**src/rtl/serial_addsub_ctrl_pkg.sv**
```systemverilog
`default_nettype none
// ---------------------------------------------------------------------------
// Module : serial_addsub_ctrl_pkg
// Brief  : Shared state encodings and default width for the serial add/sub.
// Rev    : 1.0 - initial release
// ---------------------------------------------------------------------------
package serial_addsub_ctrl_pkg;

  localparam int c_DEFAULT_WIDTH = 8;

  typedef enum logic [1:0] {
    S_IDLE = 2'd0,
    S_RUN  = 2'd1,
    S_DONE = 2'd2
  } state_t;

endpackage
`default_nettype wire

```
**src/rtl/serial_addsub_ctrl_if.sv**
```systemverilog
`default_nettype none
// ---------------------------------------------------------------------------
// Module : serial_addsub_if
// Brief  : Operation request / result bundle; ovf exists only when
//          SERIAL_OVF_EN is defined.
// Rev    : 1.0 - initial release
// ---------------------------------------------------------------------------
interface serial_addsub_if #(
  parameter int WIDTH = 8
);
  logic             start;
  logic             sub;
  logic [WIDTH-1:0] a;
  logic [WIDTH-1:0] b;
  logic             busy;
  logic             done;
  logic [WIDTH-1:0] result;
  logic             cout;
`ifdef SERIAL_OVF_EN
  logic             ovf;
`endif

  modport master (
    output start, sub, a, b,
    input  busy, done, result, cout
`ifdef SERIAL_OVF_EN
    , ovf
`endif
  );

  modport slave (
    input  start, sub, a, b,
    output busy, done, result, cout
`ifdef SERIAL_OVF_EN
    , ovf
`endif
  );
endinterface
`default_nettype wire

```
**src/rtl/serial_addsub_ctrl_fulladder.sv**
```systemverilog
`default_nettype none
// ---------------------------------------------------------------------------
// Module : serial_addsub_ctrl_fulladder
// Brief  : Single-bit full adder cell.
// Rev    : 1.0 - initial release
// ---------------------------------------------------------------------------
module serial_addsub_ctrl_fulladder (
  input  wire logic i_a,
  input  wire logic i_b,
  input  wire logic i_ci,
  output logic      o_s,
  output logic      o_co
);

  assign o_s  = i_a ^ i_b ^ i_ci;
  assign o_co = (i_a & i_b) | (i_ci & (i_a ^ i_b));

endmodule
`default_nettype wire

```
**src/rtl/serial_addsub_ctrl.sv**
```systemverilog
`default_nettype none
// ---------------------------------------------------------------------------
// Module : serial_addsub_ctrl
// Brief  : Bit-serial adder/subtractor, one full-adder cell, LSB first over
//          WIDTH cycles. Define SERIAL_OVF_EN to add the signed ovf output.
// Rev    : 1.0 - initial release
// ---------------------------------------------------------------------------
module serial_addsub_ctrl
  import serial_addsub_ctrl_pkg::*;
#(
  parameter int WIDTH = c_DEFAULT_WIDTH
) (
  input  wire logic       clk,
  input  wire logic       reset,
  serial_addsub_if.slave  bus
);

  localparam int              c_CW   = $clog2(WIDTH);
  localparam logic [c_CW-1:0] c_LAST = c_CW'(WIDTH - 1);

  state_t           r_state;
  state_t           w_state_nxt;
  logic             w_accept;
  logic             w_shift;
  logic             w_last;

  logic [WIDTH-1:0] r_a_sh;
  logic [WIDTH-1:0] r_b_sh;
  logic             r_sub;
  logic             r_carry;
  logic [c_CW-1:0]  r_cnt;
  logic [WIDTH-1:0] r_result;
  logic             r_cout;

  logic             w_cell_b;
  logic             w_sum;
  logic             w_co;

  always_ff @(posedge clk or posedge reset) begin
    if (reset) begin
      r_state <= S_IDLE;
    end else begin
      r_state <= w_state_nxt;
    end
  end

  always_comb begin
    w_state_nxt = r_state;
    w_accept    = 1'b0;
    w_shift     = 1'b0;
    w_last      = 1'b0;
    case (r_state)
      S_IDLE: begin
        if (bus.start) begin
          w_accept    = 1'b1;
          w_state_nxt = S_RUN;
        end
      end
      S_RUN: begin
        w_shift = 1'b1;
        if (r_cnt == c_LAST) begin
          w_last      = 1'b1;
          w_state_nxt = S_DONE;
        end
      end
      S_DONE: begin
        // A start held in DONE is taken straight away, skipping IDLE.
        if (bus.start) begin
          w_accept    = 1'b1;
          w_state_nxt = S_RUN;
        end else begin
          w_state_nxt = S_IDLE;
        end
      end
      default: w_state_nxt = S_IDLE;
    endcase
  end

  // Subtraction feeds ~B into the cell; the +1 comes from carry-in = sub.
  assign w_cell_b = r_b_sh[0] ^ r_sub;

  serial_addsub_ctrl_fulladder u_fa (
    .i_a  (r_a_sh[0]),
    .i_b  (w_cell_b),
    .i_ci (r_carry),
    .o_s  (w_sum),
    .o_co (w_co)
  );

  always_ff @(posedge clk or posedge reset) begin
    if (reset) begin
      r_a_sh   <= '0;
      r_b_sh   <= '0;
      r_sub    <= 1'b0;
      r_carry  <= 1'b0;
      r_cnt    <= '0;
      r_result <= '0;
      r_cout   <= 1'b0;
    end else if (w_accept) begin
      r_a_sh  <= bus.a;
      r_b_sh  <= bus.b;
      r_sub   <= bus.sub;
      r_carry <= bus.sub;
      r_cnt   <= '0;
    end else if (w_shift) begin
      r_a_sh   <= {1'b0, r_a_sh[WIDTH-1:1]};
      r_b_sh   <= {1'b0, r_b_sh[WIDTH-1:1]};
      r_carry  <= w_co;
      r_cnt    <= r_cnt + 1'b1;
      r_result <= {w_sum, r_result[WIDTH-1:1]};
      if (w_last) begin
        r_cout <= w_co;
      end
    end
  end

`ifdef SERIAL_OVF_EN
  logic r_ovf;

  // On the last RUN cycle r_carry is the carry into the MSB.
  always_ff @(posedge clk or posedge reset) begin
    if (reset) begin
      r_ovf <= 1'b0;
    end else if (w_last) begin
      r_ovf <= r_carry ^ w_co;
    end
  end

  assign bus.ovf = r_ovf;
`endif

  assign bus.busy   = (r_state == S_RUN);
  assign bus.done   = (r_state == S_DONE);
  assign bus.result = r_result;
  assign bus.cout   = r_cout;

endmodule
`default_nettype wire
```
**src/flat_wrapper.sv**
```systemverilog
// flat-port wrapper written by rule: the top's interface ports become plain ports
module serial_addsub_ctrl_flat import serial_addsub_ctrl_pkg::*;
#(
  parameter int WIDTH = c_DEFAULT_WIDTH
)
  (clk, reset, bus_start, bus_sub, bus_a, bus_b, bus_busy, bus_done, bus_result, bus_cout);
  serial_addsub_if #(.WIDTH(WIDTH)) bus_i ();
  input  wire logic clk;
  input  wire logic reset;
  input wire logic [$bits(bus_i.start)-1:0] bus_start;
  input wire logic [$bits(bus_i.sub)-1:0] bus_sub;
  input wire logic [$bits(bus_i.a)-1:0] bus_a;
  input wire logic [$bits(bus_i.b)-1:0] bus_b;
  output wire logic [$bits(bus_i.busy)-1:0] bus_busy;
  output wire logic [$bits(bus_i.done)-1:0] bus_done;
  output wire logic [$bits(bus_i.result)-1:0] bus_result;
  output wire logic [$bits(bus_i.cout)-1:0] bus_cout;
  assign bus_i.start = bus_start;
  assign bus_i.sub = bus_sub;
  assign bus_i.a = bus_a;
  assign bus_i.b = bus_b;
  assign bus_busy = bus_i.busy;
  assign bus_done = bus_i.done;
  assign bus_result = bus_i.result;
  assign bus_cout = bus_i.cout;
  serial_addsub_ctrl #(.WIDTH(WIDTH)) u_core (.clk(clk), .reset(reset), .bus(bus_i));
endmodule
```
**config.mk**
```make
export PLATFORM = ihp-sg13g2
export DESIGN_NAME = serial_addsub_ctrl_flat
export DESIGN_NICKNAME = d
export VERILOG_FILES = /design/src/rtl/serial_addsub_ctrl_pkg.sv /design/src/rtl/serial_addsub_ctrl_if.sv /design/src/rtl/serial_addsub_ctrl_fulladder.sv /design/src/rtl/serial_addsub_ctrl.sv /design/src/flat_wrapper.sv
export SDC_FILE = /design/constraint.sdc
export NUM_CORES = 1
export LEC_CHECK = 0
export CAP_MARGIN = 15
export CORE_MARGIN = 20
export CORE_UTILIZATION = 45
export CTS_CLUSTER_SIZE = 4
export DETAILED_ROUTE_END_ITERATION = 16
export DONT_BUFFER_PORTS = 1
export GPL_TIMING_DRIVEN = 0
export PLACE_DENSITY = 0.66
export SYNTH_ARGS = -nofsm -noshare
export SYNTH_HDL_FRONTEND = slang
export SYNTH_SLANG_ARGS = --single-unit
```
**constraint.sdc**
```tcl
create_clock -name clk -period 1.6 [get_ports clk]
set_input_delay 0.16 -clock clk [delete_from_list [all_inputs] [get_ports clk]]
set_output_delay 0.16 -clock clk [all_outputs]
set_load 0.02 [all_outputs]
```
## Yosys cells after proc, flatten, opt, wreduce, memory -nomap -nowiden

Cells that the tools add are included.

| storage, ports and cells | value |
|---|---|
| latch bits | 0 |
| memories | 0 |
| register bits after elaboration | 32 |
| memory bits (writable) | 0 |
| bits in read-only memories | 0 |
| logic and storage cells | 44 |

| operators by class | value |
|---|---|
| eq/ne operators | 5 |
| div/mod/pow operators | 0 |
| add/subtract/negate cells | 1 |
| multiplexer cells | 17 |
| $lt $le $gt $ge | 0 |
| reductions and logical operators | 6 |
| bitwise operators | 7 |
| shifts and indexed selects | 0 |
| $mul | 0 |

Operator list:

| cell | count |
|---|---|
| 2-to-1 mux 8 bit | 4 |
| 2-to-1 mux 1 bit | 8 |
| 2-to-1 mux 3 bit | 2 |
| one-hot mux 2 bit (3 select lines) | 1 |
| 2-to-1 mux 2 bit | 2 |
| AND reduction 2 bit | 2 |
| adder 3 x 1 -> 3 bit (second input constant) | 1 |
| equality test 3 bit (second input constant) | 1 |
| AND reduction 3 bit | 1 |
| bitwise XOR 1 bit | 3 |
| bitwise AND 1 bit | 2 |
| equality test 2 x 1 -> 1 bit (second input constant) | 1 |
| equality test 2 bit (second input constant) | 1 |
| logical NOT 2 bit | 1 |
| != test 2 x 1 -> 1 bit (second input constant) | 1 |
| != test 2 bit (second input constant) | 1 |
| nonzero test 2 bit | 1 |
| OR reduction 2 bit | 1 |
| NOT 1 bit | 1 |
| bitwise OR 1 bit | 1 |

## Logic depth before layout (Yosys ltp)

Gate-level depths: netlist (run 1).

| logic depth | value |
|---|---|
| depth after elaboration | 6 |
| gate-level depth with buffers | 5 |

## By module

From an unflattened synthesis (run 1), not the netlist that was laid out.

| second synthesis, totals | value |
|---|---|
| cell total of the unflattened synthesis | 123 |
| area total of the unflattened synthesis | 2634.2 um^2 |

Modules (own cells, without submodules):

| module | area each (um^2) | cells each | times used | seq. area each (um^2) |
|---|---|---|---|---|
| serial_addsub_ctrl | 2581.6 | 118 | 1 | 1567.6 |
| serial_addsub_ctrl_fulladder | 52.6 | 5 | 1 | 0.0 |

## Worst setup path before layout (run 1)

No wires, ideal clock.

| timing | value |
|---|---|
| kind | flip-flop to flip-flop |
| from | reg u_core.r_state[0] |
| to | reg u_core.r_result[0] (netlist: u_core.bus.result[0]) |
| setup time | 122 ps |
| arrival time | 681 ps |
| data required time | 1478 ps |
| path slack | 797 ps |
| stages on the path, launching flop included | 5 |
| cell sequence | dfrbpq_1 > nor2b_2 > buf_8 > buf_8 > mux2_1 |

| between the ends | value |
|---|---|
| word-level cells in the longest chain between the ends | 5 |
| elaborated cells on any way between the ends | 8 |

Ends and longest elaborated chain:

| what | line | source |
|---|---|---|
| from (decl) | serial_addsub_ctrl.sv:21 | `state_t r_state;` |
| from (signal assigned) | serial_addsub_ctrl.sv:43 | `r_state <= w_state_nxt;` |
| equality test 2 bit or logical NOT 2 bit (tied branches) | serial_addsub_ctrl.sv:52 | `case (r_state)` |
| OR reduction 2 bit (no line) | - |  |
| 2-to-1 mux 1 bit | - |  |
| NOT 1 bit (no line) | - |  |
| AND reduction 2 bit (no line) * | - |  |
| to (signal assigned) | serial_addsub_ctrl.sv:110 | `r_result <= {w_sum, r_result[WIDTH-1:1]};` |
| to (decl) | serial_addsub_ctrl.sv:32 | `logic [WIDTH-1:0] r_result;` |

Every way passes the cells marked *; elsewhere a longest branch is shown, timed or not.
A chain may end at the register's enable or synchronous reset.

## Worst setup path after layout (run 1)

| timing | value |
|---|---|
| from | reg u_core.r_state[0] |
| to | out bus_busy |

| between the ends | value |
|---|---|
| word-level cells in the longest chain between the ends | 1 |

Ends and longest elaborated chain:

| what | line | source |
|---|---|---|
| equality test 2 x 1 -> 1 bit | serial_addsub_ctrl.sv:132 | `assign bus.busy = (r_state == S_RUN);` |
| to (decl) | flat_wrapper.sv:14 | `output wire logic [$bits(bus_i.busy)-1:0] bus_busy;` |

No other way between the ends.

==> key figures, run 1 <==
Final layout
  • Inserted Diodes: 0
  • Layout area overhead: 8.233%
  • Nets: 163
  • Fillers: 291
  • Share of cells above drive strength 1: 0.2128
  • Util after Layout: 0.5145

Yosys
  • Yosys warnings: 1
  • Synth cell types: 19
  • Count leader, synth: dfrbpq_1
  • Post-synthesis sequential area ratio: 0.6134
  • Post-Synthesis Cells: 121
  • Largest area contributor in the synthesized netlist: dfrbpq_1
  • Syn Nets: 141
  • Synthesized area: 2556 µm²
  • Top cells by count, synth: 32 x dfrbpq_1, 21 x nand2_1, 17 x a22oi_1, 11 x nand2_2, 9 x mux2_1
  • Syn Area/Cell: 21.13 µm²
  • Flops & latches, synth: 32
  • Main synth FF type: dfrbpq_1
  • Area contributors post-synth: dfrbpq_1 61%, a22oi_1 7.2%, mux2_1 6.4%
  • Yosys top cell area share: 0.6134

Placed design
  • Post-DP HPWL: 3169 µm
  • Routability Congestion: 0.4965
  • Port Buf Inserts: 0

STA
  • Final hold slack: 73.21 ps
  • Period utilization: 0.9045
  • Period minus WS final: 1447 ps
  • Final setup viols: 0
  • Pins over their fanout limit: 0
  • Setup TNS: 0 ps
  • Slew Viols, Final: 0
  • Peak Freq: 691.0 MHz
  • Rel. slew slack: 0.8969
  • Worst slew pin tran: 258.5 ps
  • Fin. Hold Viols: 0
  • Clk_skew: 3.149 ps
  • RSZ-0062 raised after global routing: no

Worst hold path
  • Hold Path Cell Cnt: 1
  • Hold Path Sink: u_core.r_sub
  • Hold_sp: bus_sub
  • Worst hold path type: input port to register

Critical path
  • Worst R2R End: u_core.r_state[0]
  • Flop2flop setup slack: 250 ps
  • Worst Path Max Fanout: 8
  • Crit Path Category: register to output pin
  • FF-to-FF path depth: 6
  • Critical path arrival: 1290 ps
  • CP Launch Type: register
  • Crit path capture type: output pin
  • Reg2reg start: u_core.r_state[0]
  • Crit path required time: 1440 ps

Drt
  • Post-route ant nets: 0
  • Routed WL: 4147 µm
  • DR vias/cell: 6.518
  • Via count: 919
  • Pre-antenna DRT Iters: 4
  • Wire per inst: 29.41 µm
  • Detailed router's first-iteration violation count: 37
  • DR DRC count: 0

Clock tree
  • CTS tree: built
  • Cts hold-fix bufs: 0
  • CTS sink count: 32
  • Post-CTS setup repair buffer count: 0
  • Post-cts resize count: 0
  • Clk slew on worst S/H paths: 40 ps
  • Clock Tree Root: buf_4
  • CTS buffer count: 9
  • Skew-Pair Late Insertion Delay: 220 ps
  • Clock Path Buffers: 2
  • H-tree levels: 3

Power
  • Max VDD drop: 5.847 mV
  • Pleak: 0.1800 µW
  • Pwr Density: 1073 nW/µm²

Global route
  • First-pass GRT wire length: 6516 µm
  • Largest net degree at the start of global routing: 9
  • Grt ovf: 0
  • Total GRT Usage: 0.04654
  • Initial antenna violation count: 0
  • Vias in the first global route: 976

Die
  • Die area: 13310 µm²
  • I/O Pins: 31
  • Core area: 5378 µm²
  • Overall die width: 115.4 µm
  • Tap cells: 0
  • Initial Util: 0.4754
  • Die height: 115.4 µm
  • Row count: 19

Flow run
  • Max-cap violation count: 0

Run status
  • Status: finished, final reports clean
layout by cell type, fill, tap and decap left out, drive strengths merged:
| cell | netlist | layout |
|---|---|---|
| dfrbpq | 32 | 32 |
| nand2 | 32 | 32 |
| buf | 6 | 26 |
| a22oi | 17 | 17 |
| mux2 | 9 | 9 |
| nor2 | 6 | 6 |
| inv | 4 | 4 |
| xnor2 | 4 | 4 |
| nor2b | 3 | 3 |
| nand3 | 2 | 2 |
| xor2 | 2 | 2 |
| o21ai | 1 | 1 |
| nor3 | 1 | 1 |
| a21o | 1 | 1 |
| a21oi | 1 | 1 |
how the worst max path moves through the flow:
stage | startpoint | endpoint | slack [ps]
2_1_floorplan | reset | u_core.bus.cout | 680
3_3_place_gp | reset | u_core.r_a_sh[3] | 480
3_5_place_dp | u_core.r_state[0] | u_core.r_state[0] | 250
4_1_cts | u_core.r_state[0] | bus_busy | 120
5_1_grt | u_core.r_state[0] | bus_busy | 30
6_report | u_core.r_state[0] | bus_busy | 150
critical path, stage by stage (launching register included):
cell,delay [ps]
dfrbpq_1,210
nor2b_2,170
buf_8,110
buf_1,220
buf_8,140
buf_1,220
flip-flops by register name (all words and copies together) (netlist names):
signal,cells
u_core.bus.result,8
u_core.r_a_sh,8
u_core.r_b_sh,8
u_core.r_cnt,3
u_core.r_state,2
u_core.bus.cout,1
u_core.r_carry,1
u_core.r_sub,1
final cells by class:
class,instances,area (µm²),area share
sequential,32,1568,0.5666
multi-input combinational,79,854.6,0.3089
clock buffer,9,130.6,0.04721
buffer,6,112.5,0.04066
timing repair buffer,11,79.83,0.02885
inverter,4,21.77,0.007869
cell families after synthesis:
family	Yosys count	share of synthesized area
xor+xnor	6	0.03408
buf+inv	10	0.05253
mux	9	0.06389
compound gates	20	0.08423
simple gates	44	0.1519
flops	32	0.6134
metal layers:
layer | global-route usage | wire length (µm)
Metal4 | 0 | 31
Metal5 | 0 | 0
Metal3 | 0.07402 | 1869
Metal2 | 0.1176 | 2246
through the flow:
step,power [µW],area (µm²),worst slack [ps],instances
final,2968,2767,152.8,141
after global routing,3126,2767,29.75,141
after CTS,2998,2767,120.9,141
after detailed placement,2614,2636,246.3,132
after global placement,2558,2556,480.3,121
after floorplan,2423,2556,678.1,121
where the power goes:
part           internal, µW  switching (µW)
combinational           402             353
clock                   205             173
sequential             1600             233
(Power assumes the default switching activity.)
==> run 2, diff against run 1 <==
--- a/config.mk
+++ b/config.mk
@@ -11,8 +11,8 @@
 export CTS_CLUSTER_SIZE = 4
 export DETAILED_ROUTE_END_ITERATION = 16
 export DONT_BUFFER_PORTS = 1
-export GPL_TIMING_DRIVEN = 0
 export PLACE_DENSITY = 0.66
+export RECOVER_POWER = 50
 export SYNTH_ARGS = -nofsm -noshare
 export SYNTH_HDL_FRONTEND = slang
 export SYNTH_SLANG_ARGS = --single-unit
==> run 2 against run 1 <==
Combinational power shrank 15%; sequential power is essentially flat; setup slack gained 260 ps; sequential share of layout area grew 2.1 points; power shrank 3.9%; non-clock buffer count shrank 4; first-iteration DRC count grew 49%; hold slack gained 2.0 ps; clock skew grew 2.2 ps; flip-flop and latch count is the same; critical path type unchanged; largest cell class unchanged.
==> key figures, run 2 (synthesis results as in run 1) <==
Critical path
  • CP Cell Sequence: nor2b_2 -> buf_1 -> buf_1
  • Most used cell, CP: buf_1
  • Crit path required time: 1440 ps (about the same)
  • CP Buf/Inv Count: 2 (-2)
  • Crit path capture type: output pin
  • Crit path max-delay family: buffers and inverters
  • Worst Path Max Fanout: 8 (unchanged)
  • Slowest-stage cell, CP: dfrbpq_1
  • Crit Path Category: register to output pin
  • CP Launch Type: register
  • Critical path arrival: 1020 ps (-270 ps)
  • Crit-path max cell delay: 210 ps (about the same)

Final layout
  • Nets: 159 (-2.5%)
  • Inserted Diodes: 0 (unchanged)
  • Most common cell after layout, fill and taps aside: dfrbpq_1
  • Layout area overhead: 4.400%
  • Share of cells above drive strength 1: 0.1752 (-0.03758)
  • Most frequent cells in the layout: 32 x dfrbpq_1, 21 x nand2_1, 17 x a22oi_1
  • Final Non-Filler Cells: 137 (-2.8%)

Drt
  • Routed WL: 3881 µm (-6.4%)
  • Wire per inst: 28.33 µm (-3.7%)
  • Detailed router's first-iteration violation count: 55 (+49%)
  • Pre-antenna DRT Iters: 3 (-1)
  • Post-route ant nets: 0 (unchanged)
  • DR vias/cell: 6.277 (-3.7%)
  • Via count: 860 (-6.4%)
  • DR DRC count: 0 (unchanged)

STA
  • Setup WS post-layout: 417.7 ps (+264.9 ps)
  • Period minus WS final: 1182 ps (-264.9 ps)
  • Pins over their fanout limit: 0 (unchanged)
  • Slew Viols, Final: 0 (unchanged)
  • RSZ-0062 raised after global routing: no
  • Worst slew pin tran: 227.8 ps (-30.76 ps)
  • Setup TNS: 0 ps (unchanged)
  • Period utilization: 0.7389 (-0.1656)
  • Peak Freq: 845.8 MHz (+22%)
  • Fin. Hold Viols: 0 (unchanged)
  • Rel. slew slack: 0.9092 (+0.01227)
  • Clk_skew: 5.308 ps (+2.159 ps)
  • Final setup viols: 0 (unchanged)

Clock tree
  • Clk slew on worst S/H paths: 40 ps (about the same)
  • Cts hold-fix bufs: 0 (unchanged)
  • CTS buffer count: 9 (unchanged)
  • CTS tree: built
  • Clock Path Buffers: 2 (unchanged)
  • Clock Tree Root: buf_4
  • Post-cts resize count: 0 (unchanged)
  • Skew-Pair Late Insertion Delay: 220 ps (about the same)
  • CTS sink count: 32 (unchanged)
  • H-tree levels: 3 (unchanged)
  • Post-CTS setup repair buffer count: 0 (unchanged)

Global route
  • Grt ovf: 0 (unchanged)
  • Metal2 Use GR: 0.1127 (-0.004930)
  • Metal4 GRT Util: 0 (unchanged)
  • Largest net degree at the start of global routing: 9 (unchanged)
  • First-pass GRT wire length: 6004 µm (-7.9%)
  • Total GRT Usage: 0.04268 (-0.003853)
  • Most Used Layer, Global Route: Metal2
  • Vias in the first global route: 896 (-8.2%)
  • Initial antenna violation count: 0 (unchanged)
  • GR Util Metal3: 0.06430 (-0.009711)

Placed design
  • Routability Congestion: 0.4975 (+0.20%)
  • Port Buf Inserts: 0 (unchanged)
  • Post-DP HPWL: 3038 µm (-4.1%)
  • Placed cell count: 128 (-3.0%)
  • Setup Slack @ Placement: 466.0 ps (+219.7 ps)

Power
  • Pwr Density: 1069 nW/µm² (-0.33%)
  • Max VDD drop: 6.805 mV (+16%)
  • Pleak: 0.1838 µW (+2.1%)

Die
  • I/O Pins: 31 (unchanged)
  • Die area: 13310 µm² (unchanged)
  • Tap cells: 0 (unchanged)
  • Overall die width: 115.4 µm (unchanged)
  • Initial Util: 0.4754 (unchanged)
  • Row count: 19 (unchanged)
  • Die height: 115.4 µm (unchanged)
  • Core area: 5378 µm² (unchanged)

Run status
  • Status: finished, final reports clean

Worst hold path
  • Worst hold path type: input port to register

Flow run
  • Max-cap violation count: 0 (unchanged)
## run 2: where the power goes
part           total (µW)  switching [µW]  internal [µW]
sequential           1830             230           1600
combinational         642             329            313
clock                 380             174            205
total                2850             734           2120
## run 2: through the flow
step,hold WS (ps),util,cell area [µm²],power [µW]
global placement,277.5,0.4720,2538,2469
finish,75.19,0.4963,2669,2854
floorplan,266.4,-,2556,2423
global route,54.11,0.4963,2669,3007
CTS,67.62,0.4963,2669,2881
detailed placement,281.7,0.4720,2538,2498
## run 2: final timing paths
kind | start | endpoint | slack [ps] | depth (start not counted)
min in group asynchronous | reset | u_core.r_b_sh[0] | 140 | 1
worst max-delay path | u_core.r_state[0] | bus_busy | 420 | 3
worst min-delay path | bus_sub | u_core.r_sub | 80 | 1
worst min register to register | u_core.r_a_sh[3] | u_core.r_a_sh[3] | 290 | 2
worst max register to register | u_core.r_state[0] | u_core.r_a_sh[7] | 460 | 6
max in group asynchronous | reset | u_core.r_cnt[2] | 1160 | 2
## run 2: layout make-up
cell class / count / area, µm²
repair buffers: 13 / 94.35
flip-flops and latches: 32 / 1568
multi-input cells: 79 / 854.6
inverters: 4 / 21.77
clock buffers: 9 / 130.6
fillers: 301 / 2709
## run 2: worst reg2reg max path: stages, from the launching register on
cell and delay [ps]:
dfrbpq_1 210, nor2b_2 210, buf_1 180, nor2_2 60, buf_1 180, a22oi_1 130, inv_1 50
## run 2: metal layers
metal	vias up	wire length, µm
Metal1	469	-
Metal2	389	2160
Metal3	2	1701
Metal4	0	19
Metal5	-	0
==> run 3, diff against run 2 <==
--- a/config.mk
+++ b/config.mk
@@ -11,7 +11,7 @@
 export CTS_CLUSTER_SIZE = 4
 export DETAILED_ROUTE_END_ITERATION = 16
 export DONT_BUFFER_PORTS = 1
-export PLACE_DENSITY = 0.66
+export PLACE_DENSITY = 0.68
 export RECOVER_POWER = 50
 export SYNTH_ARGS = -nofsm -noshare
 export SYNTH_HDL_FRONTEND = slang
==> constraint.sdc (replaced) <==
create_clock -name clk -period 0.96 [get_ports clk]
set_input_delay 0.096 -clock clk [delete_from_list [all_inputs] [get_ports clk]]
set_output_delay 0.096 -clock clk [all_outputs]
set_load 0.02 [all_outputs]
==> run 3 against run 2 <==
Setup slack got worse by 370 ps; clock-buffer cell count unchanged; global-route usage increased by 0.22 points; die area unchanged; hold slack got worse by 64 ps; non-clock buffer count increased by 4; critical path depth is 1 higher; via count is 1.6% higher; critical path type unchanged.
==> key figures, run 3 (synthesis results as in run 1) <==
Die
  • Die area: 13310 µm² (unchanged)
  • Overall die width: 115.4 µm (unchanged)
  • Core area: 5378 µm² (unchanged)
  • Tap cells: 0 (unchanged)
  • Die height: 115.4 µm (unchanged)
  • Row count: 19 (unchanged)
  • I/O Pins: 31 (unchanged)
  • Initial Util: 0.4754 (unchanged)

Drt
  • Routed WL: 4001 µm (+3.1%)
  • Routed length on Metal2: 2120 µm (-1.9%)
  • Pre-antenna DRT Iters: 3 (unchanged)
  • DR vias/cell: 6.199 (-1.3%)
  • Metal3 WL: 1846 µm (+8.5%)
  • Detailed router's first-iteration violation count: 29 (-47%)
  • DR DRC count: 0 (unchanged)
  • Routed length on Metal4: 34 µm (+79%)
  • Via count: 874 (+1.6%)
  • Post-route ant nets: 0 (unchanged)
  • Wire per inst: 28.38 µm (+0.17%)

Run status
  • Status: finished, final reports clean

Final layout
  • Util after Layout: 0.5169 (+0.02058)
  • Share of cells above drive strength 1: 0.2270 (+0.05177)
  • Most frequent cells in the layout: 31 x dfrbpq_1, 21 x nand2_1, 17 x a22oi_1
  • Layout area overhead: 8.730%
  • Most common cell after layout, fill and taps aside: dfrbpq_1
  • Inserted Diodes: 0 (unchanged)
  • Nets: 163 (+2.5%)

Critical path
  • Crit Path Category: register to output pin
  • Crit path max-delay family: buffers and inverters
  • Reg2reg start: u_core.r_state[0]
  • Critical path arrival: 820 ps (-200 ps)
  • Crit-path max cell delay: 200 ps (about the same)
  • Worst R2R End: u_core.r_a_sh[7]
  • FF-to-FF path depth: 6 (unchanged)
  • CP Launch Type: register
  • Crit path capture type: output pin
  • Flop2flop setup slack: 50 ps (-410 ps)
  • Most used cell, CP: buf_8
  • Slowest-stage cell, CP: dfrbpq_2
  • Worst setup startpoint: u_core.r_state[0]
  • CP Cell Sequence: nor2b_2 -> buf_4 -> buf_8 -> buf_8
  • Worst Path Max Fanout: 8 (unchanged)
  • CP Buf/Inv Count: 3 (+1)
  • Crit path required time: 860 ps (-580 ps)

STA
  • Pins over their fanout limit: 0 (unchanged)
  • Peak Freq: 1092 MHz
  • Rel. slew slack: 0.9108 (+0.001671)
  • Clk_skew: 4.132 ps (-1.176 ps)
  • Final setup viols: 0 (unchanged)
  • Slew Viols, Final: 0 (unchanged)
  • Period utilization: 0.9538
  • Period minus WS final: 915.6 ps
  • Worst slew pin tran: 223.6 ps (-4.189 ps)
  • Fin. Hold Viols: 0 (unchanged)
  • RSZ-0062 raised after global routing: yes

Placed design
  • Routability Congestion: 0.5163 (+3.8%)
  • Port Buf Inserts: 0 (unchanged)
  • Post-DP HPWL: 3043 µm (+0.16%)

Worst hold path
  • Hold Path Cell Cnt: 2 (+1)
  • Worst hold path type: input port to register
  • Hold Path Sink: u_core.r_a_sh[7]
  • Hold_sp: bus_a[7]

Global route
  • Largest net degree at the start of global routing: 9 (unchanged)
  • Vias in the first global route: 959 (+7.0%)
  • Grt ovf: 0 (unchanged)
  • Initial antenna violation count: 0 (unchanged)
  • First-pass GRT wire length: 6429 µm (+7.1%)
  • Total GRT Usage: 0.04487 (+0.002191)

Clock tree
  • Clock Tree Root: buf_4
  • H-tree levels: 3 (unchanged)
  • CTS tree: built
  • Clock Path Buffers: 2 (unchanged)
  • Skew-Pair Late Insertion Delay: 210 ps (about the same)
  • Clk slew on worst S/H paths: 40 ps (about the same)
  • CTS buffer count: 9 (unchanged)
  • CTS sink count: 32 (unchanged)

Power
  • Pleak: 0.1772 µW (-3.6%)
  • Pwr Density: 1766 nW/µm² (+65%)
  • Max VDD drop: 6.817 mV (+0.17%)
  • Total chip power: 4909 µW (+72%)

Flow run
  • Max-cap violation count: 0 (unchanged)
-- run 3: worst register-to-register path: stages, from the launching register on --
cell and delay, ps:
dfrbpq_2 200, nor2b_2 120, buf_1 130, nor2_2 60, buf_2 150, a22oi_1 100
inv_1 40
-- run 3: through the flow --
step / instance area, µm² / std cells / TNS [ps] / hold slack (ps) / setup slack [ps]
after floorplan: 2556 / 121 / 0 / 220.8 / 102.1
after global placement: 2575 / 129 / 0 / 222.8 / 95.78
after detailed placement: 2575 / 129 / 0 / 228.1 / 29.56
after CTS: 2765 / 140 / 0 / 0.2947 / 33.27
after global routing: 2780 / 141 / -28.56 / 2.759 / -17.03
final: 2780 / 141 / 0 / 11.46 / 44.38
-- run 3: layer usage --
layer,global-route usage,vias up,share of wire
Metal1,-,480,-
Metal2,0.1113,388,0.53
Metal3,0.07297,6,0.46
Metal4,0,0,0.0085
Metal5,0,-,0
-- run 3: layout make-up --
cell class	instances	area, µm²
flip-flops and latches	32	1569
clock buffers	9	130.6
fillers	303	2598
inverters	4	21.77
multi-input cells	79	854.6
repair buffers	17	203.2
-- run 3: worst max path at each step --
stage	end	cells after the start
2_1_floorplan	u_core.bus.cout	1
3_3_place_gp	u_core.r_b_sh[0]	5
3_5_place_dp	u_core.r_a_sh[6]	5
4_1_cts	bus_busy	4
5_1_grt	u_core.r_a_sh[7]	6
6_report	bus_busy	4
-- run 3: what timing repair did --
action / CTS / global route
setup buffers: 1 / 0
pin swaps: 0 / 0
hold endpoints to repair: 1 / 1
hold buffers: 1 / 1
resized for setup: 5 / 0
endpoints found under the setup margin: 1 / 2
-- run 3: report_power, final --
group	internal (µW)	total [µW]	switching (µW)
combinational	644	1210	568
clock	342	630	288
sequential	2670	3070	393
